Note: the PDK is modified. The flow below ran on IHP SG13G2 with a modified .lib file, in which the cells' delays, pin capacitances and power were randomly rescaled. The results are therefore not those of the original IHP SG13G2. The other PDK files (.lef, .gds, wire RC) are unchanged.

$ cat src/rtl/lsu_pkg.sv
// Shared state type, funct3 encodings and decode helpers for the load/store unit.
package lsu_pkg;

    typedef enum logic [2:0] {
        IDLE,
        ISSUE0,
        RD0,
        ISSUE1,
        RD1,
        DONE
    } lsu_state_t;

    localparam logic [2:0] F3_B  = 3'b000;
    localparam logic [2:0] F3_H  = 3'b001;
    localparam logic [2:0] F3_W  = 3'b010;
    localparam logic [2:0] F3_BU = 3'b100;
    localparam logic [2:0] F3_HU = 3'b101;

    function automatic logic [2:0] lsu_size(input logic [2:0] funct3);
        case (funct3)
            F3_B, F3_BU: lsu_size = 3'd1;
            F3_H, F3_HU: lsu_size = 3'd2;
            default:     lsu_size = 3'd4;
        endcase
    endfunction

    function automatic logic lsu_legal(input logic write, input logic [2:0] funct3);
        if (write)
            lsu_legal = (funct3 == F3_B) || (funct3 == F3_H) || (funct3 == F3_W);
        else
            lsu_legal = (funct3 == F3_B) || (funct3 == F3_H) || (funct3 == F3_W) ||
                        (funct3 == F3_BU) || (funct3 == F3_HU);
    endfunction

endpackage

$ cat src/rtl/lsu_ctrl_if.sv
// Request/response and data-memory signals of the load/store unit.
interface lsu_ctrl_if #(
    parameter int ADDR_WIDTH = 17
);
    logic                  req_valid;
    logic                  req_ready;
    logic                  req_write;
    logic [2:0]            req_funct3;
    logic [31:0]           req_addr;
    logic [31:0]           req_wdata;
    logic                  resp_valid;
    logic [31:0]           resp_rdata;
    logic                  resp_err;
    logic                  mem_en;
    logic                  mem_we;
    logic [3:0]            mem_be;
    logic [ADDR_WIDTH-1:0] mem_addr;
    logic [31:0]           mem_wdata;
    logic [31:0]           mem_rdata;

    // The pipeline and the memory together form the master side; the LSU is the slave.
    modport slave (
        input  req_valid, req_write, req_funct3, req_addr, req_wdata, mem_rdata,
        output req_ready, resp_valid, resp_rdata, resp_err,
        output mem_en, mem_we, mem_be, mem_addr, mem_wdata
    );

    modport master (
        output req_valid, req_write, req_funct3, req_addr, req_wdata, mem_rdata,
        input  req_ready, resp_valid, resp_rdata, resp_err,
        input  mem_en, mem_we, mem_be, mem_addr, mem_wdata
    );

endinterface

$ cat src/rtl/lsu_align.sv
// Combinational byte-lane logic: size/split decode, store steering, load merge and extension.
module lsu_align import lsu_pkg::*; (
    input  logic [2:0]  funct3,
    input  logic [1:0]  offset,
    input  logic [31:0] wdata,
    input  logic [31:0] lo,
    input  logic [31:0] hi,
    output logic        split,
    output logic [3:0]  be0,
    output logic [3:0]  be1,
    output logic [31:0] wdata_lo,
    output logic [31:0] wdata_hi,
    output logic [31:0] rdata
);

    logic [2:0]  size;
    logic [7:0]  mask;
    logic [63:0] wide_w;
    logic [31:0] shifted;

    always_comb begin
        size     = lsu_size(funct3);
        mask     = (8'd1 << size) - 8'd1;
        split    = ({1'b0, offset} + size) > 3'd4;
        // Mask bits shifted past lane 3 belong to the second word.
        be0      = 4'(mask << offset);
        be1      = 4'(mask >> (3'd4 - {1'b0, offset}));
        wide_w   = {32'b0, wdata} << {offset, 3'b000};
        wdata_lo = wide_w[31:0];
        wdata_hi = wide_w[63:32];
        shifted  = 32'({hi, lo} >> {offset, 3'b000});
        case (funct3)
            F3_B:    rdata = {{24{shifted[7]}}, shifted[7:0]};
            F3_H:    rdata = {{16{shifted[15]}}, shifted[15:0]};
            F3_BU:   rdata = {24'b0, shifted[7:0]};
            F3_HU:   rdata = {16'b0, shifted[15:0]};
            default: rdata = shifted;
        endcase
    end

endmodule

$ cat src/rtl/lsu_ctrl.sv
// Load/store initiator: sequences one byte/half/word access at a time, splitting
// accesses that cross a word boundary into two word transactions.
module lsu_ctrl import lsu_pkg::*; #(
    parameter int DATA_WIDTH = 32,
    parameter int ADDR_WIDTH = 17
) (
    input logic       clk,
    input logic       rst_n,
    lsu_ctrl_if.slave bus
);

    lsu_state_t            state;
    logic                  write_q;
    logic [2:0]            funct3_q;
    logic [ADDR_WIDTH-1:0] addr_q;
    logic [DATA_WIDTH-1:0] wdata_q;
    logic [DATA_WIDTH-1:0] lo_q;

    logic                  idle;
    logic [2:0]            al_funct3;
    logic [1:0]            al_offset;
    logic [31:0]           al_wdata;
    logic [31:0]           al_lo;
    logic [31:0]           al_hi;
    logic                  split;
    logic [3:0]            be0;
    logic [3:0]            be1;
    logic [31:0]           wdata_lo;
    logic [31:0]           wdata_hi;
    logic [31:0]           load_data;
    logic [ADDR_WIDTH-1:0] word1;
    logic                  unused_addr;

    // While idle the aligner looks at the incoming request so ISSUE0 outputs can be registered on accept.
    always_comb begin
        idle      = (state == IDLE);
        al_funct3 = idle ? bus.req_funct3 : funct3_q;
        al_offset = idle ? bus.req_addr[1:0] : addr_q[1:0];
        al_wdata  = idle ? bus.req_wdata : wdata_q;
        al_lo     = (state == RD0) ? bus.mem_rdata : lo_q;
        al_hi     = (state == RD1) ? bus.mem_rdata : 32'b0;
        word1     = {addr_q[ADDR_WIDTH-1:2], 2'b00} + ADDR_WIDTH'(4);
    end

    assign unused_addr = ^bus.req_addr[31:ADDR_WIDTH];

    lsu_align u_align (
        .funct3   (al_funct3),
        .offset   (al_offset),
        .wdata    (al_wdata),
        .lo       (al_lo),
        .hi       (al_hi),
        .split    (split),
        .be0      (be0),
        .be1      (be1),
        .wdata_lo (wdata_lo),
        .wdata_hi (wdata_hi),
        .rdata    (load_data)
    );

    always_ff @(posedge clk or negedge rst_n) begin
        if (!rst_n) begin
            state          <= IDLE;
            write_q        <= 1'b0;
            funct3_q       <= 3'b0;
            addr_q         <= '0;
            wdata_q        <= '0;
            lo_q           <= '0;
            bus.req_ready  <= 1'b1;
            bus.resp_valid <= 1'b0;
            bus.resp_rdata <= 32'b0;
            bus.resp_err   <= 1'b0;
            bus.mem_en     <= 1'b0;
            bus.mem_we     <= 1'b0;
            bus.mem_be     <= 4'b0;
            bus.mem_addr   <= '0;
            bus.mem_wdata  <= 32'b0;
        end else begin
            bus.req_ready  <= 1'b0;
            bus.resp_valid <= 1'b0;
            bus.resp_rdata <= 32'b0;
            bus.resp_err   <= 1'b0;
            bus.mem_en     <= 1'b0;
            bus.mem_we     <= 1'b0;
            bus.mem_be     <= 4'b0;
            bus.mem_addr   <= '0;
            bus.mem_wdata  <= 32'b0;
            case (state)
                IDLE: begin
                    bus.req_ready <= 1'b1;
                    if (bus.req_valid) begin
                        write_q       <= bus.req_write;
                        funct3_q      <= bus.req_funct3;
                        addr_q        <= bus.req_addr[ADDR_WIDTH-1:0];
                        wdata_q       <= bus.req_wdata;
                        bus.req_ready <= 1'b0;
                        if (!lsu_legal(bus.req_write, bus.req_funct3)) begin
                            state          <= DONE;
                            bus.resp_valid <= 1'b1;
                            bus.resp_err   <= 1'b1;
                        end else begin
                            state         <= ISSUE0;
                            bus.mem_en    <= 1'b1;
                            bus.mem_we    <= bus.req_write;
                            bus.mem_be    <= be0;
                            bus.mem_addr  <= {bus.req_addr[ADDR_WIDTH-1:2], 2'b00};
                            bus.mem_wdata <= wdata_lo;
                        end
                    end
                end
                ISSUE0: begin
                    if (!write_q) begin
                        state <= RD0;
                    end else if (split) begin
                        state         <= ISSUE1;
                        bus.mem_en    <= 1'b1;
                        bus.mem_we    <= 1'b1;
                        bus.mem_be    <= be1;
                        bus.mem_addr  <= word1;
                        bus.mem_wdata <= wdata_hi;
                    end else begin
                        state          <= DONE;
                        bus.resp_valid <= 1'b1;
                    end
                end
                RD0: begin
                    lo_q <= bus.mem_rdata;
                    if (split) begin
                        state        <= ISSUE1;
                        bus.mem_en   <= 1'b1;
                        bus.mem_be   <= be1;
                        bus.mem_addr <= word1;
                    end else begin
                        state          <= DONE;
                        bus.resp_valid <= 1'b1;
                        bus.resp_rdata <= load_data;
                    end
                end
                ISSUE1: begin
                    if (!write_q) begin
                        state <= RD1;
                    end else begin
                        state          <= DONE;
                        bus.resp_valid <= 1'b1;
                    end
                end
                RD1: begin
                    state          <= DONE;
                    bus.resp_valid <= 1'b1;
                    bus.resp_rdata <= load_data;
                end
                default: begin
                    state         <= IDLE;
                    bus.req_ready <= 1'b1;
                end
            endcase
        end
    end

endmodule

$ cat src/flat_wrapper.sv
// flat-port wrapper written by rule: the top's interface ports become plain ports
module lsu_ctrl_flat import lsu_pkg::*;
#(
    parameter int DATA_WIDTH = 32,
    parameter int ADDR_WIDTH = 17
)
  (clk, rst_n, bus_req_valid, bus_req_write, bus_req_funct3, bus_req_addr, bus_req_wdata, bus_mem_rdata, bus_req_ready, bus_resp_valid, bus_resp_rdata, bus_resp_err, bus_mem_en, bus_mem_we, bus_mem_be, bus_mem_addr, bus_mem_wdata);
  lsu_ctrl_if #(.ADDR_WIDTH(ADDR_WIDTH)) bus_i ();
  input logic clk;
  input logic rst_n;
  input wire logic [$bits(bus_i.req_valid)-1:0] bus_req_valid;
  input wire logic [$bits(bus_i.req_write)-1:0] bus_req_write;
  input wire logic [$bits(bus_i.req_funct3)-1:0] bus_req_funct3;
  input wire logic [$bits(bus_i.req_addr)-1:0] bus_req_addr;
  input wire logic [$bits(bus_i.req_wdata)-1:0] bus_req_wdata;
  input wire logic [$bits(bus_i.mem_rdata)-1:0] bus_mem_rdata;
  output wire logic [$bits(bus_i.req_ready)-1:0] bus_req_ready;
  output wire logic [$bits(bus_i.resp_valid)-1:0] bus_resp_valid;
  output wire logic [$bits(bus_i.resp_rdata)-1:0] bus_resp_rdata;
  output wire logic [$bits(bus_i.resp_err)-1:0] bus_resp_err;
  output wire logic [$bits(bus_i.mem_en)-1:0] bus_mem_en;
  output wire logic [$bits(bus_i.mem_we)-1:0] bus_mem_we;
  output wire logic [$bits(bus_i.mem_be)-1:0] bus_mem_be;
  output wire logic [$bits(bus_i.mem_addr)-1:0] bus_mem_addr;
  output wire logic [$bits(bus_i.mem_wdata)-1:0] bus_mem_wdata;
  assign bus_i.req_valid = bus_req_valid;
  assign bus_i.req_write = bus_req_write;
  assign bus_i.req_funct3 = bus_req_funct3;
  assign bus_i.req_addr = bus_req_addr;
  assign bus_i.req_wdata = bus_req_wdata;
  assign bus_i.mem_rdata = bus_mem_rdata;
  assign bus_req_ready = bus_i.req_ready;
  assign bus_resp_valid = bus_i.resp_valid;
  assign bus_resp_rdata = bus_i.resp_rdata;
  assign bus_resp_err = bus_i.resp_err;
  assign bus_mem_en = bus_i.mem_en;
  assign bus_mem_we = bus_i.mem_we;
  assign bus_mem_be = bus_i.mem_be;
  assign bus_mem_addr = bus_i.mem_addr;
  assign bus_mem_wdata = bus_i.mem_wdata;
  lsu_ctrl #(.DATA_WIDTH(DATA_WIDTH), .ADDR_WIDTH(ADDR_WIDTH)) u_core (.clk(clk), .rst_n(rst_n), .bus(bus_i));
endmodule
$ cat config.mk
export PLATFORM = ihp-sg13g2
export DESIGN_NAME = lsu_ctrl_flat
export DESIGN_NICKNAME = d
export VERILOG_FILES = /design/src/rtl/lsu_pkg.sv /design/src/rtl/lsu_ctrl_if.sv /design/src/rtl/lsu_align.sv /design/src/rtl/lsu_ctrl.sv /design/src/flat_wrapper.sv
export SDC_FILE = /design/constraint.sdc
export NUM_CORES = 1
export LEC_CHECK = 0
export BUFFER_PORTS_ARGS = -buffer_cell sg13g2_buf_2
export CAP_MARGIN = 20
export CORE_MARGIN = 25
export CORE_UTILIZATION = 40
export CTS_CLUSTER_DIAMETER = 60
export DETAILED_ROUTE_END_ITERATION = 7
export GPL_ROUTABILITY_DRIVEN = 0
export LIB_FILES = /design/modified/sg13g2_stdcell_typ_1p20V_25C.lib
export SLEW_MARGIN = 20
export SYNTH_ARGS = -nofsm -noshare
export SYNTH_HDL_FRONTEND = slang
export SYNTH_HIERARCHICAL = 1
export SYNTH_SLANG_ARGS = --single-unit
export TNS_END_PERCENT = 50
$ cat constraint.sdc
create_clock -name clk -period 4.6 [get_ports clk]
set_clock_uncertainty 0.2 [all_clocks]
set_input_delay 0.46 -clock clk [delete_from_list [all_inputs] [get_ports clk]]
set_output_delay 0.46 -clock clk [all_outputs]
set_load 0.02 [all_outputs]
$ cat ihp-sg13g2_excerpts/config.mk
# From ihp-sg13g2/config.mk (excerpt)
# A value set with ?= is a default, which the design's own settings replace.
export DONT_USE_CELLS += \
sg13g2_lgcp_1 \
sg13g2_sighold \
sg13g2_slgcp_1 \
sg13g2_dfrbp_2
export IO_PLACER_V ?= Metal2
export IO_PLACER_H ?= Metal3
export CORE_MARGIN ?= 17.5
export PLACE_DENSITY ?= 0.65
export MIN_ROUTING_LAYER    ?= Metal2
export MAX_ROUTING_LAYER    ?= Metal5
$ cat ihp-sg13g2_excerpts/tech.lef
# From ihp-sg13g2/lef/sg13g2_tech.lef (excerpt)
LAYER Metal2
  TYPE ROUTING ;
  DIRECTION VERTICAL ;
  PITCH 0.48 ;
  WIDTH 0.20 ;
END Metal2
LAYER Metal3
  TYPE ROUTING ;
  DIRECTION HORIZONTAL ;
  PITCH 0.42 ;
  WIDTH 0.20 ;
END Metal3
LAYER Metal4
  TYPE ROUTING ;
  DIRECTION VERTICAL ;
  PITCH 0.48 ;
  WIDTH 0.20 ;
END Metal4
LAYER Metal5
  TYPE ROUTING ;
  DIRECTION HORIZONTAL ;
  PITCH 0.42 ;
  WIDTH 0.20 ;
END Metal5
# From ihp-sg13g2/lef/sg13g2_stdcell.lef (excerpt)
SITE CoreSite
  CLASS CORE ;
  SIZE 0.48 BY 3.78 ;
END CoreSite
$ cat ihp-sg13g2_excerpts/setRC.tcl
# From ihp-sg13g2/setRC.tcl (excerpt)
# Resistance in kohm and capacitance in pF, per um of wire. Final timing uses extracted values instead.
set_layer_rc -layer Metal2 -resistance 2.53519E-03 -capacitance 1.69121E-04
set_layer_rc -layer Metal3 -resistance 1.54329E-03 -capacitance 1.82832E-04
set_layer_rc -layer Metal4 -resistance 6.31424E-04 -capacitance 1.66454E-04
set_layer_rc -layer Metal5 -resistance 6.84051E-04 -capacitance 8.57431E-05
set_wire_rc -signal -resistance 2.07259E-03 -capacitance 1.73072E-04
set_wire_rc -clock -resistance 2.48603E-03 -capacitance 1.44812E-04
$ cat ihp-sg13g2_excerpts/modified/cells.lib
/* modified .lib: these are not the original PDK's values */
/* An excerpt, not the whole library; the values are the modified ones that the flow read. It holds,
   for a selection of cell families, the type with the most total area after synthesis of run 1.
   Some cells of the worst setup path after layout of run 1 are included. Some of that path's arcs
   have their delay table, with only the index points near the path's slews and loads. Of an arc's
   conditions, only those that set its delay on the path are kept. The other tables are samples, cut
   to their first index points. Other cells, attributes and tables are omitted. */
/* /design/modified/sg13g2_stdcell_typ_1p20V_25C.lib (modified) */
library (sg13g2_stdcell_typ_1p20V_25C) {
  delay_model : table_lookup;
  capacitive_load_unit (1,pf);
  leakage_power_unit : "1pW";
  time_unit : "1ns";
  voltage_unit : "1V";
  input_threshold_pct_fall : 50;
  input_threshold_pct_rise : 50;
  nom_voltage : 1.2;
  output_threshold_pct_fall : 50;
  output_threshold_pct_rise : 50;
  slew_lower_threshold_pct_fall : 20;
  slew_lower_threshold_pct_rise : 20;
  slew_upper_threshold_pct_fall : 80;
  slew_upper_threshold_pct_rise : 80;
  power_lut_template (POWER_7x7ds1) {
    variable_1 : input_transition_time;
    variable_2 : total_output_net_capacitance;
  }
  lu_table_template (TIMING_DELAY_7x7ds1) {
    variable_1 : input_net_transition;
    variable_2 : total_output_net_capacitance;
  }
  power_lut_template (passive_POWER_7x1ds1) {
    variable_1 : input_transition_time;
  }
  cell (sg13g2_a21o_1) {
    area : 12.7008;
    cell_leakage_power : 197.87;
    pin (X) {
      direction : "output";
      function : "((A1*A2)+B1)";
      timing () {
        related_pin : "B1";
        timing_sense : positive_unate;
        timing_type : combinational;
        when : "(A1 * !A2)";
        cell_rise (TIMING_DELAY_7x7ds1) {
          index_1 ("0.0186, 0.0966, 0.174");
          index_2 ("0.001, 0.0234");
          values ( \
            "0.0380836, 0.085811", \
            "0.062603, 0.111454", \
            "0.077904, 0.128435" \
          );
        }
      }
    }
    pin (A1) {
      direction : "input";
      capacitance : 0.00288063;
      rise_capacitance : 0.00287258;
      fall_capacitance : 0.0028887;
    }
    pin (A2) {
      direction : "input";
      capacitance : 0.00297578;
      rise_capacitance : 0.00302247;
      fall_capacitance : 0.00292908;
    }
    pin (B1) {
      direction : "input";
      capacitance : 0.00278953;
      rise_capacitance : 0.00285772;
      fall_capacitance : 0.00272135;
    }
  }
  cell (sg13g2_and2_1) {
    area : 9.072;
    cell_leakage_power : 195.406;
    pin (X) {
      direction : "output";
      function : "(A*B)";
      timing () {
        related_pin : "B";
        timing_sense : positive_unate;
        timing_type : combinational;
        cell_rise (TIMING_DELAY_7x7ds1) {
          index_1 ("0.0966, 0.174");
          index_2 ("0.001, 0.0234, 0.039");
          values ( \
            "0.0977107, 0.164557, 0.206458", \
            "0.117946, 0.185942, 0.227897" \
          );
        }
      }
      internal_power () {
        related_pin : "B";
        rise_power (POWER_7x7ds1) {
          index_1 ("0.0186, 0.0966");
          index_2 ("0.001, 0.0234, 0.039");
          values ( \
            "0.00802574, 0.00843911, 0.00844152", \
            "0.00777254, 0.00814257, 0.00824151" \
          );
        }
      }
    }
    pin (A) {
      direction : "input";
      capacitance : 0.00241543;
      rise_capacitance : 0.00241715;
      fall_capacitance : 0.0024137;
    }
    pin (B) {
      direction : "input";
      capacitance : 0.00240931;
      rise_capacitance : 0.00246002;
      fall_capacitance : 0.0023586;
    }
  }
  cell (sg13g2_buf_1) {
    area : 7.2576;
    pin (X) {
      direction : "output";
      function : "A";
      timing () {
        related_pin : "A";
        timing_sense : positive_unate;
        timing_type : combinational;
        cell_rise (TIMING_DELAY_7x7ds1) {
          index_1 ("0.0966, 0.174, 0.3294, 0.6408");
          index_2 ("0.0234, 0.039, 0.0648, 0.108");
          values ( \
            "0.165643, 0.214091, 0.293806, 0.427377", \
            "0.189565, 0.237921, 0.31777, 0.451162", \
            "0.225001, 0.273266, 0.352755, 0.48599", \
            "0.276399, 0.32425, 0.403637, 0.536378" \
          );
        }
      }
    }
    pin (A) {
      direction : "input";
      capacitance : 0.00237656;
      rise_capacitance : 0.00240737;
      fall_capacitance : 0.00234575;
    }
  }
  cell (sg13g2_buf_8) {
    area : 23.5872;
    cell_leakage_power : 768.886;
    pin (X) {
      direction : "output";
      function : "A";
    }
    pin (A) {
      direction : "input";
      capacitance : 0.00899407;
      rise_capacitance : 0.00914429;
      fall_capacitance : 0.00884386;
    }
  }
  cell (sg13g2_dfrbpq_1) {
    area : 48.9888;
    cell_leakage_power : 827.036;
    pin (Q) {
      direction : "output";
      function : "IQ";
      timing () {
        related_pin : "CLK";
        timing_sense : non_unate;
        timing_type : rising_edge;
        cell_fall (TIMING_DELAY_7x7ds1) {
          index_1 ("0.0186, 0.0966");
          index_2 ("0.039, 0.0648");
          values ( \
            "0.275416, 0.339971", \
            "0.318211, 0.382732" \
          );
        }
      }
    }
    pin (CLK) {
      direction : "input";
      capacitance : 0.00301895;
      rise_capacitance : 0.00323659;
      fall_capacitance : 0.00276504;
      internal_power () {
        rise_power (passive_POWER_7x1ds1) {
          index_1 ("0.0186, 0.0966, 0.174");
          values ( \
            "0.0167911, 0.016204, 0.0162441" \
          );
        }
      }
    }
    pin (D) {
      direction : "input";
      capacitance : 0.00154739;
      rise_capacitance : 0.00153639;
      fall_capacitance : 0.00155839;
    }
    pin (RESET_B) {
      direction : "input";
      capacitance : 0.00554446;
      rise_capacitance : 0.00555528;
      fall_capacitance : 0.00553543;
    }
    ff (IQ,IQN) {
      clear : "RESET_B'";
      clocked_on : "CLK";
      next_state : "D";
    }
  }
  cell (sg13g2_inv_1) {
    area : 5.4432;
    cell_leakage_power : 59.853;
    pin (Y) {
      direction : "output";
      function : "!(A)";
      timing () {
        related_pin : "A";
        timing_sense : negative_unate;
        timing_type : combinational;
        cell_rise (TIMING_DELAY_7x7ds1) {
          index_1 ("0.0186, 0.0966");
          index_2 ("0.001, 0.0234, 0.039");
          values ( \
            "0.0217986, 0.0899907, 0.135825", \
            "0.0422234, 0.135022, 0.182683" \
          );
        }
      }
    }
    pin (A) {
      direction : "input";
      capacitance : 0.0031542;
      rise_capacitance : 0.00321112;
      fall_capacitance : 0.00309728;
    }
  }
  cell (sg13g2_mux2_1) {
    area : 18.144;
    cell_leakage_power : 229.095;
    pin (X) {
      direction : "output";
      function : "(!S*A0)+(S*A1)";
      timing () {
        related_pin : "S";
        timing_sense : positive_unate;
        timing_type : combinational;
        when : "(!A0 * A1)";
        cell_rise (TIMING_DELAY_7x7ds1) {
          index_1 ("0.0966, 0.174, 0.3294, 0.6408");
          index_2 ("0.039, 0.0648");
          values ( \
            "0.292932, 0.385527", \
            "0.324534, 0.417251", \
            "0.372438, 0.465304", \
            "0.442501, 0.535556" \
          );
        }
      }
      internal_power () {
        related_pin : "S";
        rise_power (POWER_7x7ds1) {
          index_1 ("0.0186, 0.0966, 0.174");
          index_2 ("0.001, 0.0234, 0.039");
          values ( \
            "0.00771525, 0.00803876, 0.00806214", \
            "0.00763762, 0.00794472, 0.00799436", \
            "0.0076111, 0.00785802, 0.00791038" \
          );
        }
      }
    }
    pin (A0) {
      direction : "input";
      capacitance : 0.00272494;
      rise_capacitance : 0.00276655;
      fall_capacitance : 0.00268332;
    }
    pin (A1) {
      direction : "input";
      capacitance : 0.00282692;
      rise_capacitance : 0.00286836;
      fall_capacitance : 0.00278547;
    }
    pin (S) {
      direction : "input";
      capacitance : 0.0049493;
      rise_capacitance : 0.00499466;
      fall_capacitance : 0.00490395;
    }
  }
  cell (sg13g2_nand2_1) {
    area : 7.2576;
    cell_leakage_power : 96.6823;
    pin (Y) {
      direction : "output";
      function : "!(A*B)";
    }
    pin (A) {
      direction : "input";
      capacitance : 0.00314566;
      rise_capacitance : 0.00319113;
      fall_capacitance : 0.0031002;
    }
    pin (B) {
      direction : "input";
      capacitance : 0.00324615;
      rise_capacitance : 0.00337467;
      fall_capacitance : 0.00311762;
    }
  }
  cell (sg13g2_nand2b_1) {
    area : 9.072;
    pin (Y) {
      direction : "output";
      function : "!(!A_N*B)";
      timing () {
        related_pin : "B";
        timing_sense : negative_unate;
        timing_type : combinational;
        cell_fall (TIMING_DELAY_7x7ds1) {
          index_1 ("0.0966, 0.174, 0.3294");
          index_2 ("0.001, 0.0234, 0.039");
          values ( \
            "0.0599457, 0.164607, 0.22819", \
            "0.0739174, 0.194854, 0.261606", \
            "0.0921273, 0.244775, 0.319706" \
          );
        }
      }
    }
    pin (A_N) {
      direction : "input";
      capacitance : 0.00244398;
      rise_capacitance : 0.00247659;
      fall_capacitance : 0.00241136;
    }
    pin (B) {
      direction : "input";
      capacitance : 0.00329765;
      rise_capacitance : 0.00342664;
      fall_capacitance : 0.00316867;
    }
  }
  cell (sg13g2_nor2_1) {
    area : 7.2576;
    cell_leakage_power : 116.093;
    pin (Y) {
      direction : "output";
      function : "!(A+B)";
    }
    pin (A) {
      direction : "input";
      capacitance : 0.0031319;
      rise_capacitance : 0.00310255;
      fall_capacitance : 0.00316126;
    }
    pin (B) {
      direction : "input";
      capacitance : 0.00300663;
      rise_capacitance : 0.00308255;
      fall_capacitance : 0.0029307;
    }
  }
  cell (sg13g2_nor3_2) {
    area : 16.3296;
    pin (Y) {
      direction : "output";
      function : "!(A+B+C)";
      timing () {
        related_pin : "B";
        timing_sense : negative_unate;
        timing_type : combinational;
        cell_rise (TIMING_DELAY_7x7ds1) {
          index_1 ("0.0966, 0.174");
          index_2 ("0.001, 0.0468");
          values ( \
            "0.0678251, 0.226851", \
            "0.0788918, 0.246753" \
          );
        }
      }
    }
    pin (A) {
      direction : "input";
      capacitance : 0.00593248;
      rise_capacitance : 0.00586473;
      fall_capacitance : 0.00600023;
    }
    pin (B) {
      direction : "input";
      capacitance : 0.00592435;
      rise_capacitance : 0.00592265;
      fall_capacitance : 0.00592604;
    }
    pin (C) {
      direction : "input";
      capacitance : 0.00573901;
      rise_capacitance : 0.00591544;
      fall_capacitance : 0.00556256;
    }
  }
  cell (sg13g2_o21ai_1) {
    area : 9.072;
    cell_leakage_power : 105.111;
    pin (Y) {
      direction : "output";
      function : "!((A1+A2)*B1)";
      timing () {
        related_pin : "A1";
        timing_sense : negative_unate;
        timing_type : combinational;
        cell_rise (TIMING_DELAY_7x7ds1) {
          index_1 ("0.0186, 0.0966, 0.174");
          index_2 ("0.001, 0.0234, 0.039");
          values ( \
            "0.062831, 0.210209, 0.311125", \
            "0.0896274, 0.24067, 0.341852", \
            "0.107051, 0.266739, 0.368291" \
          );
        }
      }
    }
    pin (A1) {
      direction : "input";
      capacitance : 0.00438302;
      rise_capacitance : 0.00450343;
      fall_capacitance : 0.0042626;
    }
    pin (A2) {
      direction : "input";
      capacitance : 0.00434278;
      rise_capacitance : 0.0045858;
      fall_capacitance : 0.00409976;
    }
    pin (B1) {
      direction : "input";
      capacitance : 0.00417252;
      rise_capacitance : 0.00428951;
      fall_capacitance : 0.00405553;
    }
  }
  cell (sg13g2_or2_1) {
    area : 9.072;
    cell_leakage_power : 151.661;
    pin (X) {
      direction : "output";
      function : "(A+B)";
      timing () {
        related_pin : "A";
        timing_sense : positive_unate;
        timing_type : combinational;
        cell_rise (TIMING_DELAY_7x7ds1) {
          index_1 ("0.0186, 0.0966, 0.174");
          index_2 ("0.001, 0.0234, 0.039");
          values ( \
            "0.0479117, 0.10399, 0.140908", \
            "0.0795008, 0.136024, 0.172987", \
            "0.0998725, 0.157134, 0.194063" \
          );
        }
      }
    }
    pin (A) {
      direction : "input";
      capacitance : 0.00264156;
      rise_capacitance : 0.00263145;
      fall_capacitance : 0.00265166;
    }
    pin (B) {
      direction : "input";
      capacitance : 0.00245792;
      rise_capacitance : 0.00251339;
      fall_capacitance : 0.00240244;
    }
  }
  cell (sg13g2_tielo) {
    area : 7.2576;
    cell_leakage_power : 59.005;
    pin (L_LO) {
      direction : "output";
      function : "0";
    }
  }
  cell (sg13g2_xnor2_1) {
    area : 14.5152;
    cell_leakage_power : 307.732;
    pin (Y) {
      direction : "output";
      function : "!(A^B)";
      timing () {
        related_pin : "A";
        timing_sense : non_unate;
        timing_type : combinational;
        cell_rise (TIMING_DELAY_7x7ds1) {
          index_1 ("0.0186, 0.0966");
          index_2 ("0.001, 0.0234");
          values ( \
            "0.0647314, 0.221834", \
            "0.097506, 0.260114" \
          );
        }
      }
    }
    pin (A) {
      direction : "input";
      capacitance : 0.00494718;
      rise_capacitance : 0.00497638;
      fall_capacitance : 0.00491797;
    }
    pin (B) {
      direction : "input";
      capacitance : 0.00447771;
      rise_capacitance : 0.00449646;
      fall_capacitance : 0.00445897;
    }
  }
}
Results with the modified .lib:
# [Use of the excerpt's cells after synthesis of run 1]
[synth_cells_by_type] lib_cell="dfrbpq_1" count=176 area_um2=8622.0
[synth_cells_by_type] lib_cell="mux2_1" count=127 area_um2=2304.3
[synth_cells_by_type] lib_cell="and2_1" count=143 area_um2=1297.3
[synth_cells_by_type] lib_cell="a21o_1" count=61 area_um2=774.7
[synth_cells_by_type] lib_cell="buf_8" count=30 area_um2=707.6
[synth_cells_by_type] lib_cell="nand2_1" count=40 area_um2=290.3
[synth_cells_by_type] lib_cell="o21ai_1" count=30 area_um2=272.2
[synth_cells_by_type] lib_cell="nand2b_1" count=23 area_um2=208.7
[synth_cells_by_type] lib_cell="buf_1" count=25 area_um2=181.4
[synth_cells_by_type] lib_cell="xnor2_1" count=12 area_um2=174.2
[synth_cells_by_type] lib_cell="nor2_1" count=20 area_um2=145.2
[synth_cells_by_type] lib_cell="inv_1" count=22 area_um2=119.8
[synth_cells_by_type] lib_cell="or2_1" count=3 area_um2=27.2
[synth_cells_by_type] lib_cell="nor3_2" count=1 area_um2=16.3
[synth_cells_by_type] lib_cell="tielo" count=2 area_um2=14.5
[synth_cells_by_type] lib_cell="types not in the excerpt (17)" count=149 area_um2=2463.5
[synth_cells_by_type] lib_cell="all cells" count=864 area_um2=17619.1

# [Slew, load and delay along the final worst setup path of run 1]
# Loads are pin plus wire capacitance. Wire resistance can move a delay away from a plain table lookup.
[layout_launch] path_kind="reg2reg" launch_clk_at_ns=0.4286
[layout_arcs] lib_cell="dfrbpq_1" pins="CLK->Q" edges="rise->fall" input_wire_delay_ns=0.0000 in_slew_ns=0.0311 output_load_pF=0.0396 arc_delay_ns=0.2831
[layout_arcs] lib_cell="nor3_2" pins="B->Y" edges="fall->rise" input_wire_delay_ns=0.0009 in_slew_ns=0.1426 output_load_pF=0.0160 arc_delay_ns=0.1279
[layout_arcs] lib_cell="buf_1" pins="A->X" edges="rise->rise" input_wire_delay_ns=0.0003 in_slew_ns=0.1085 output_load_pF=0.0424 arc_delay_ns=0.2277
[layout_arcs] lib_cell="buf_1" pins="A->X" edges="rise->rise" input_wire_delay_ns=0.0007 in_slew_ns=0.1974 output_load_pF=0.0595 arc_delay_ns=0.3059
[layout_arcs] lib_cell="mux2_1" pins="S->X" edges="rise->rise" input_wire_delay_ns=0.0007 in_slew_ns=0.2735 output_load_pF=0.0439 arc_delay_ns=0.3721
[layout_arcs] lib_cell="a21o_1" pins="A2->X" edges="rise->rise" input_wire_delay_ns=0.0006 in_slew_ns=0.2398 output_load_pF=0.0040 arc_delay_ns=0.1205
[layout_arcs] lib_cell="a21oi_1" pins="A2->Y" edges="rise->fall" input_wire_delay_ns=0.0000 in_slew_ns=0.0264 output_load_pF=0.0039 arc_delay_ns=0.0425
[layout_arcs] lib_cell="inv_1" pins="A->Y" edges="fall->rise" input_wire_delay_ns=0.0000 in_slew_ns=0.0678 output_load_pF=0.0331 arc_delay_ns=0.1472
[layout_arcs] lib_cell="nand2b_1" pins="B->Y" edges="rise->fall" input_wire_delay_ns=0.0007 in_slew_ns=0.1502 output_load_pF=0.0137 arc_delay_ns=0.1354
[layout_arcs] lib_cell="nor2_2" pins="A->Y" edges="fall->rise" input_wire_delay_ns=0.0001 in_slew_ns=0.1013 output_load_pF=0.0310 arc_delay_ns=0.1218
[layout_arcs] lib_cell="buf_1" pins="A->X" edges="rise->rise" input_wire_delay_ns=0.0009 in_slew_ns=0.1177 output_load_pF=0.0296 arc_delay_ns=0.1912
[layout_arcs] lib_cell="buf_1" pins="A->X" edges="rise->rise" input_wire_delay_ns=0.0006 in_slew_ns=0.1409 output_load_pF=0.0344 arc_delay_ns=0.2133
[layout_arcs] lib_cell="and2_1" pins="B->X" edges="rise->rise" input_wire_delay_ns=0.0005 in_slew_ns=0.1623 output_load_pF=0.0036 arc_delay_ns=0.1228
[layout_arcs] lib_cell="a21o_1" pins="B1->X" edges="rise->rise" input_wire_delay_ns=0.0000 in_slew_ns=0.0303 output_load_pF=0.0138 arc_delay_ns=0.0691
[layout_capture] arrival_time_ns=2.9155 t_required_ns=4.6940 setup_slack_ns=1.7785

Results with the modified .lib:
==> impl_metrics.csv, run 1 <==
group,metric,value,unit
status,outcome,"finished with violations",
status,violations,"max-fanout violations",
floorplanning,io_pins,193,
synth,post_synth_instance_area,17550,µm²
sta,max_slew_margin,85.09,%
global_route,grt_pass1_vias,7528,
worst_setup_path,cp-start-kind,"flop",
sta,setup-tns-final,0,ps
finish,num_antenna_cells,0,
place,port_buffers,175,
sta,fin_worst_hold_slack,44.38,ps
sta,max_fanout_violation_count,1,
worst_setup_path,crit_path_start,"u_core/state[1]",
power_and_ir_drop,power,9742,µW
synth,postSynthAreaPerCell,20.50,µm²
floorplanning,die_w,259.4,µm
finish,final-instance-count-excl-fill,1146,
detailed_routing,detailed_route_drc_error_count,0,
sta,fin_crit_sh,61.34,%
global_route,gr-total-overflow,0,
cts,numClockSinks,176,
detailed_routing,detailedRoute.firstIterationViolations,344,
finish,design.final.nets,1235,
global_route,grtUsageTotal,7.234,%
detailed_routing,avgRoutedWirePerCell,32.67,µm
cts,clk-insertion-delay-late,430,ps
synth,yosysWarningCount,5,
sta,fin_crit,2821,ps
floorplanning,floorplan.die_area,67310,µm²
worst_hold_path,worstHoldPathType,"primary input to flop",
cts,cts_buffers,49,
sta,setup_viol,0,
place,placedCellCount,1066,
sta,worst_pin_slew,373.8,ps
synth,synth_cells,856,
sta,final_max_slew_viol_count,0,
worst_setup_path,timing.critical_path.fanout_max,8,
worst_setup_path,worst-r2r-setup-slack,1780,ps
worst_hold_path,hold_path_startpoint,"bus_req_valid",
power_and_ir_drop,static_power_due_to_leakage,1.660,µW
floorplanning,tap_cells,0,
floorplanning,placement_rows,55,
detailed_routing,drt-vias-per-instance,6.129,
detailed_routing,drt_wl_total,37.44,mm
cts,cts_buffer_depth,3,
sta,grt_setup_unrepaired,"false",
power_and_ir_drop,irDropWorstVdd,7687,µV
finish,synthToLayoutAreaGrowth,17.59,%
power_and_ir_drop,power_per_cell_area,472.2,nW/µm²
detailed_routing,route.antenna.remaining_nets,0,
finish,final_layout_size_suffix_gt1_share,19.98,%
cts,root_buffer_master,"buf_8",
floorplanning,placeableCoreArea,43410,µm²
detailed_routing,routed-via-count,7024,
worst_setup_path,worst_ep_arrival_time,2920,ps
global_route,largest_net_degree_at_the_start_of_global_routing,17,
place,dp.final_hpwl,29.12,mm
flow_run,maxCapViolCount,0,
sta,final-hold-violation-count,0,
cts,cts_tree,"done",
cts,path_clk_slew,30,ps
detailed_routing,drtPass1Iterations,4,
floorplanning,effective_utilization_at_floorplan,40.42,%
global_route,antenna_violations_before_repair,0,
cts,cts.repair.resized,0,
cts,htreeDepth,5,
global_route,wire_length_of_the_first_global_routing_pass,55.45,mm
worst_setup_path,timing.rr.start,"u_core/state[1]",
worst_setup_path,timing.critical_path.required,4690,ps
worst_setup_path,critPathKind,"flop to flop",
sta,fmax,354.4,MHz
floorplanning,die_height,259.4,µm
worst_setup_path,critical_path_end_type,"flop",
## state kept, by name, indices dropped and copies added (netlist names)
signal                 flops
u_core/bus.resp_rdata     32
u_core/bus.req_ready       1
u_core/addr_q             17
u_core/write_q             1
u_core/bus.resp_valid      1
u_core/bus.mem_en          1
u_core/funct3_q            3
u_core/bus.mem_wdata      32
u_core/lo_q               32
u_core/bus.mem_we          1
u_core/bus.resp_err        1
u_core/wdata_q            32
u_core/bus.mem_addr       15
u_core/bus.mem_be          4
u_core/state               3
## power by group
part | internal (µW) | switching (µW) | total [µW]
registers | 4440 | 175 | 4610
clock network | 1520 | 530 | 2050
logic | 1550 | 1530 | 3080
total | 7510 | 2240 | 9740
## layer usage
layer / global-route usage [%] / wire, µm / vias up / share of wire [%]
Metal1: - / - / 3675 / -
Metal2: 15.74 / 17750 / 3269 / 47
Metal3: 13.36 / 19300 / 80 / 52
Metal4: 0 / 385 / 0 / 1.0
Metal5: 0 / 0 / - / 0
## cell type report
| type | instances | area (µm²) |
|---|---|---|
| fillers | 2515 | 22780 |
| flip-flops and latches | 176 | 8622 |
| multi-input cells | 574 | 7602 |
| repair buffers | 298 | 2618 |
| clock buffers | 49 | 1504 |
| inverters | 22 | 119.8 |
| clock inverters | 16 | 87.09 |
| tie cells | 11 | 79.83 |
## critical path, cell delays in order, from the launching register on
cell	delay, ps
dfrbpq_1	280
nor3_2	130
buf_1	230
buf_1	310
mux2_1	370
a21o_1	120
a21oi_1	40
inv_1	150
nand2b_1	140
nor2_2	120
buf_1	190
buf_1	210
and2_1	120
a21o_1	70
## placed cells by master (no fill, tap or decap)
| cell | n |
|---|---|
| nor2_1 | 20 |
| nor3_1 | 5 |
| buf_16 | 16 |
| nand3_1 | 13 |
| inv_1 | 38 |
| o21ai_1 | 30 |
| dfrbpq_1 | 176 |
| nand2_1 | 40 |
| xor2_1 | 2 |
| nand4_1 | 4 |
| or2_1 | 3 |
| buf_8 | 33 |
| nand3b_1 | 1 |
| nand2b_1 | 23 |
| nand2b_2 | 1 |
| tielo | 11 |
| a21oi_1 | 39 |
| nor4_1 | 3 |
| a21o_1 | 61 |
| nor2b_2 | 1 |
| and4_1 | 1 |
| mux4_1 | 34 |
| nor2_2 | 1 |
| xnor2_1 | 12 |
| and2_1 | 135 |
| nor3_2 | 1 |
| mux2_1 | 127 |
| buf_2 | 176 |
| or3_1 | 1 |
| nor2b_1 | 3 |
| dlygate4sd3_1 | 15 |
| buf_1 | 107 |
| a22oi_1 | 13 |
## final timing paths
check,cells after the start,end
max,13,u_core/bus.mem_wdata[20]
min,3,u_core/state[2]
max reg2reg,13,u_core/bus.mem_wdata[20]
min reg2reg,2,u_core/funct3_q[2]
max in group asynchronous,5,u_core/bus.mem_addr[8]
min in group asynchronous,1,u_core/bus.resp_rdata[20]
## stage by stage
step	setup WS, ps	area (µm²)	util [%]
6_report	1779	20630	47.53
3_5_place_dp	1780	18800	43.30
5_1_grt	1541	20630	47.53
2_1_floorplan	2333	17610	-
4_1_cts	1741	20630	47.53
3_3_place_gp	1793	18800	43.30
## what timing repair did
action,4_1_cts,5_1_grt
hold buffers,15,0
hold endpoints to repair,16,0
setup buffers,0,0
No activity file was read; power rests on OpenSTA's default activity.
==> run 2: changes to the inputs <==
--- a/config.mk
+++ b/config.mk
@@ -5,6 +5,7 @@
 export SDC_FILE = /design/constraint.sdc
 export NUM_CORES = 1
 export LEC_CHECK = 0
+export ABC_AREA = 1
 export BUFFER_PORTS_ARGS = -buffer_cell sg13g2_buf_2
 export CAP_MARGIN = 20
 export CORE_MARGIN = 25
==> constraint.sdc (replaced) <==
create_clock -name clk -period 2.66 [get_ports clk]
set_clock_uncertainty 0.2 [all_clocks]
set_input_delay 0.266 -clock clk [delete_from_list [all_inputs] [get_ports clk]]
set_output_delay 0.266 -clock clk [all_outputs]
set_load 0.02 [all_outputs]
Results with the modified .lib:
==> run 2 against run 1 <==
Effect of this change: the flow still finishes with violations (max-fanout violations); critical path depth rose by 1; flip-flop and latch count unchanged; non-clock buffer count rose by 109; routed wire length up 8.9%; synthesized cell count up 42%; maximum frequency grew 17%; register-to-register slack worse by 1500 ps; design area increased by 6.2%; core utilization increased by 4.9 points; setup slack worse by 1500 ps; largest cell class unchanged.
==> impl_metrics.csv, run 2 <==
group,metric,value,unit
detailed_routing,routed-via-count,9039,
sta,final_max_slew_viol_count,0,
floorplanning,io_pins,193,
finish,layout_commonest_cell,"nor2_1",
synth,postSynthAreaPerCell,13.95,µm²
global_route,grtUsageTotal,8.211,%
sta,max_fanout_violation_count,1,
worst_setup_path,cp_max_stage_cell,"a21oi_1",
finish,design.final.nets,1703,
finish,num_antenna_cells,0,
sta,setup_viol,0,
finish,final.fill_count,2470,
place,port_buffers,175,
sta,max_slew_margin,82.57,%
synth,yosysWarningCount,5,
worst_setup_path,worst_ep_arrival_time,2500,ps
sta,layout_setup_ws,258.4,ps
finish,synthToLayoutAreaGrowth,29.29,%
cts,cts_tree,"done",
cts,numClockSinks,176,
worst_setup_path,cp_common_cell,"inv_1",
synth,post_synth_instance_area,16950,µm²
worst_setup_path,timing.critical_path.cells,"nor2_1, inv_1, nor2_1, inv_1, a21oi_1, buf_1, buf_1, buf_1, nor2_1, a21oi_1, a21oi_1, inv_1, a22oi_1, inv_1",
global_route,gr-total-overflow,0,
finish,layout.cells.most_common_list,"248 x nor2_1, 238 x inv_1, 218 x a21oi_1, 177 x buf_2, 176 x dfrbpq_1",
place,placement.setup.worst_slack,307.3,ps
status,violations,"max-fanout violations",
floorplanning,placeableCoreArea,41840,µm²
cts,clk-insertion-delay-late,430,ps
floorplanning,effective_utilization_at_floorplan,40.52,%
detailed_routing,detailed_route_drc_error_count,0,
detailed_routing,drt_wl_total,40.78,mm
sta,fin_crit,2402,ps
finish,final-instance-count-excl-fill,1614,
place,dp.final_hpwl,32.18,mm
cts,cts_buffer_depth,3,
global_route,antenna_violations_before_repair,0,
worst_setup_path,critPathKind,"flop to flop",
flow_run,maxCapViolCount,0,
floorplanning,die_height,255.9,µm
sta,fin_crit_sh,90.29,%
place,placedCellCount,1463,
cts,htreeDepth,5,
sta,setup-tns-final,0,ps
floorplanning,die_w,255.9,µm
cts,cts_buffers,49,
worst_setup_path,worst_path_largest_cell_delay,360,ps
floorplanning,placement_rows,54,
sta,worst_pin_slew,437.1,ps
power_and_ir_drop,power_per_cell_area,773.2,nW/µm²
sta,final-hold-violation-count,0,
power_and_ir_drop,static_power_due_to_leakage,1.485,µW
detailed_routing,avgRoutedWirePerCell,25.27,µm
detailed_routing,drtPass1Iterations,5,
cts,root_buffer_master,"buf_8",
sta,fmax,416.4,MHz
worst_setup_path,cp-start-kind,"flop",
sta,grt_setup_unrepaired,"false",
detailed_routing,detailedRoute.firstIterationViolations,520,
cts,cts.repair.resized,0,
worst_setup_path,timing.critical_path.required,2760,ps
global_route,wire_length_of_the_first_global_routing_pass,61.71,mm
worst_setup_path,critical_path_end_type,"flop",
finish,multi_input_comb_area,6300,µm²
synth,synth_cells,1215,
floorplanning,tap_cells,0,
detailed_routing,drt-vias-per-instance,5.600,
finish,final_layout_size_suffix_gt1_share,16.17,%
floorplanning,floorplan.die_area,65470,µm²
status,outcome,"finished with violations",
global_route,largest_net_degree_at_the_start_of_global_routing,17,
worst_setup_path,timing.critical_path.fanout_max,8,
global_route,grt_pass1_vias,8988,
sta,fin_worst_hold_slack,101.7,ps
cts,path_clk_slew,30,ps
worst_hold_path,worstHoldPathType,"flop to flop",
detailed_routing,route.antenna.remaining_nets,0,
finish,register_area,8622,µm²
power_and_ir_drop,irDropWorstVdd,27960,µV
-- run 2: final timing paths --
| check | from | endpoint | slack, ps | cells past startpoint |
|---|---|---|---|---|
| max | u_core/state[0] | u_core/bus.mem_wdata[0] | 260 | 14 |
| min | u_core/lo_q[3] | u_core/lo_q[3] | 100 | 2 |
| max reg2reg | u_core/state[0] | u_core/bus.mem_wdata[0] | 260 | 14 |
| min reg2reg | u_core/lo_q[3] | u_core/lo_q[3] | 100 | 2 |
| max in group asynchronous | rst_n | u_core/bus.resp_rdata[5] | 1490 | 4 |
| min in group asynchronous | rst_n | u_core/wdata_q[26] | 110 | 2 |
-- run 2: repair_timing --
action	CTS	global route
hold endpoints to repair	111	0
hold buffers	86	0
setup buffers	0	0
-- run 2: power by group --
group | total [µW] | switching [µW] | internal, µW
clock | 3540 | 916 | 2620
combinational | 5620 | 3300 | 2320
sequential | 7790 | 215 | 7570
-- run 2: cell type report --
class | count | area share [%]
Sequential cell | 176 | 39.34
Clock inverter | 16 | 0.3974
Multi-Input combinational cell | 728 | 28.74
Clock buffer | 49 | 6.863
Tie cell | 11 | 0.3642
Inverter | 227 | 5.728
Timing Repair Buffer | 407 | 18.57
-- run 2: stage by stage --
stage	power (µW)	util [%]	instance area, µm²
after floorplan	11790	-	17020
after global placement	13250	45.23	18920
after detailed placement	13330	45.23	18920
after CTS	16990	52.39	21920
after global routing	17790	52.39	21920
final	16950	52.39	21920
-- run 2: worst max-delay path: cells and delay by family (launching register included) --
family          cells  cell delay, ps
buf+inv             7            1050
compound gates      4             560
simple gates        3             220
flops               1             230
-- run 2: layer usage --
metal	part of all wire, %	track usage, %	vias up	wire length, µm
Metal5	0.066	0	-	27
Metal4	3.6	0.006645	2	1481
Metal3	46	13.32	250	18610
Metal2	51	20.22	4045	20660
Metal1	-	-	4742	-
==> run 3: changes to the inputs <==
--- a/config.mk
+++ b/config.mk
@@ -5,7 +5,6 @@
 export SDC_FILE = /design/constraint.sdc
 export NUM_CORES = 1
 export LEC_CHECK = 0
-export ABC_AREA = 1
 export BUFFER_PORTS_ARGS = -buffer_cell sg13g2_buf_2
 export CAP_MARGIN = 20
 export CORE_MARGIN = 25
Results with the modified .lib:
==> run 3 against run 2 <==
Effect of this change: critical path depth down 4; global-route usage decreased by 0.80 points; the flow still finishes with violations (max-fanout violations); flip-flop and latch count unchanged; count of clock-buffer cells in the layout did not move; worst hold slack got worse by 70 ps; design area is 0.39% higher; largest cell class unchanged; routed wire length is 6.0% lower; die area increased by 2.8%; register-to-register slack about the same; clock power about the same; via count shrank 19%; total power is 0.70% higher; critical endpoint unchanged.
==> impl_metrics.csv, run 3 (synthesized netlist as in run 1, its figures left out) <==
group,metric,value,unit
floorplanning,io_pins,193,
detailed_routing,wl_metal3,19.44,mm
power_and_ir_drop,power.share.switching,22.92,%
power_and_ir_drop,irDropWorstVdd,9680,µV
sta,final-hold-violation-count,0,
sta,grt_setup_unrepaired,"false",
sta,max_slew_margin,85.35,%
finish,layout.cells.most_common_list,"189 x buf_2, 176 x dfrbpq_1, 135 x and2_1, 127 x mux2_1, 108 x buf_1",
sta,fin_crit_sh,89.89,%
global_route,grtUsageTotal,7.416,%
global_route,antenna_violations_before_repair,0,
cts,cts_buffer_depth,3,
finish,final_layout_size_suffix_gt1_share,19.82,%
worst_setup_path,critPathKind,"flop to flop",
place,dp.final_hpwl,29.86,mm
status,outcome,"finished with violations",
worst_setup_path,worst_ep_arrival_time,2500,ps
detailed_routing,metal2_wire_length,18.31,mm
power_and_ir_drop,power.switching,3911,µW
cts,numClockSinks,176,
floorplanning,die_w,259.4,µm
cts,clk-insertion-delay-late,430,ps
detailed_routing,drt_wl_total,38.34,mm
detailed_routing,metal4_length,586,µm
detailed_routing,detailed_route_drc_error_count,0,
floorplanning,effective_utilization_at_floorplan,40.42,%
power_and_ir_drop,power_per_cell_area,775.6,nW/µm²
sta,worst_pin_slew,367.2,ps
global_route,wire_length_of_the_first_global_routing_pass,57.30,mm
detailed_routing,routed-via-count,7329,
finish,layout.cell_area.non_filler,22000,µm²
floorplanning,floorplan.die_area,67310,µm²
place,port_buffers,175,
floorplanning,tap_cells,0,
global_route,grt_pass1_vias,7906,
worst_setup_path,timing.critical_path.required,2760,ps
finish,layout_commonest_cell,"buf_2",
power_and_ir_drop,comb_power_share,32.4,%
power_and_ir_drop,internal-power,13150,µW
floorplanning,die_height,259.4,µm
power_and_ir_drop,p_seq_share,46.7,%
power_and_ir_drop,portion_of_total_power_attributed_to_the_clock_network,20.8,%
finish,num_antenna_cells,0,
detailed_routing,detailedRoute.firstIterationViolations,350,
cts,path_clk_slew,30,ps
sta,final_max_slew_viol_count,0,
detailed_routing,route.antenna.remaining_nets,0,
status,violations,"max-fanout violations",
cts,cts_buffers,49,
worst_hold_path,worstHoldPathType,"primary input to flop",
cts,postCtsSetupBuffers,0,
floorplanning,placeableCoreArea,43410,µm²
sta,setup-tns-final,0,ps
flow_run,maxCapViolCount,0,
sta,fin_crit,2391,ps
sta,setup_viol,0,
floorplanning,placement_rows,55,
sta,fmax,418.2,MHz
detailed_routing,drtPass1Iterations,5,
finish,design.final.nets,1325,
place,post_dp_cell_area,18980,µm²
worst_setup_path,critical_path_end_type,"flop",
finish,synthToLayoutAreaGrowth,25.40,%
cts,root_buffer_master,"buf_8",
global_route,largest_net_degree_at_the_start_of_global_routing,17,
detailed_routing,drt-vias-per-instance,5.930,
detailed_routing,dr.max_layer_used,"Metal4",
worst_setup_path,cp-start-kind,"flop",
worst_setup_path,timing.critical_path.fanout_max,8,
global_route,gr-total-overflow,0,
sta,max_fanout_violation_count,1,
detailed_routing,avgRoutedWirePerCell,31.02,µm
cts,htreeDepth,5,
power_and_ir_drop,static_power_due_to_leakage,1.609,µW
cts,cts_tree,"done",
## run 3: path summary, 6_finish.rpt
kind                               startpoint                   endpoint  slack [ps]  cells past startpoint
setup reg to reg              u_core/state[1]    u_core/bus.mem_wdata[0]         270                     10
hold / removal              bus_mem_rdata[31]            u_core/lo_q[31]          30                      2
hold reg to reg            u_core/funct3_q[2]         u_core/funct3_q[2]         120                      2
setup / recovery              u_core/state[1]    u_core/bus.mem_wdata[0]         270                     10
max in group asynchronous               rst_n   u_core/bus.mem_wdata[19]        1120                      5
min in group asynchronous               rst_n  u_core/bus.resp_rdata[12]         360                      2
## run 3: layout make-up
class                   instances  area [µm²]
clock buffers                  49        1504
repair buffers                388        3988
clock inverters                16       87.09
flip-flops and latches        176        8622
fillers                      2405       21410
multi-input cells             574        7602
tie cells                      11       79.83
inverters                      22       119.8
## run 3: power groups by stage
stage / clock [µW] / combinational (µW) / sequential (µW)
after floorplan: 0 / 4290 / 8160
final: 3550 / 5540 / 7980
after global routing: 3710 / 6020 / 8040
after detailed placement: 0 / 5400 / 8040
after global placement: 0 / 5340 / 8020
after CTS: 3580 / 5550 / 7980
## run 3: stage by stage
stage | total power (µW) | setup WS [ps] | hold slack, ps | std cells | util [%]
2_1_floorplan | 12460 | 392.9 | 91.36 | 865 | -
6_report | 17060 | 268.8 | 32.01 | 1236 | 50.69
4_1_cts | 17110 | 242.3 | 2.132 | 1236 | 50.69
3_3_place_gp | 13360 | 282.0 | 107.0 | 1083 | 43.71
3_5_place_dp | 13440 | 246.7 | 114.7 | 1083 | 43.71
5_1_grt | 17780 | 58.81 | 7.646 | 1236 | 50.69
## run 3: what timing repair did
action,4_1_cts,5_1_grt
endpoints found under the hold margin,106,0
resized for setup,0,0
hold buffers,88,0
## run 3: worst max-delay path: stages (launching register included)
cell and delay, ps:
dfrbpq_1 280, nor3_2 210, buf_1 260, buf_1 250
buf_1 290, mux2_1 330, mux2_1 200, a22oi_1 70
inv_1 40, and2_1 60, a21o_1 70
## run 3: metal layers
layer	track usage [%]	vias to the layer above
Metal1	-	3867
Metal2	16.37	3373
Metal3	13.51	89
Metal4	0	0
Metal5	0	-
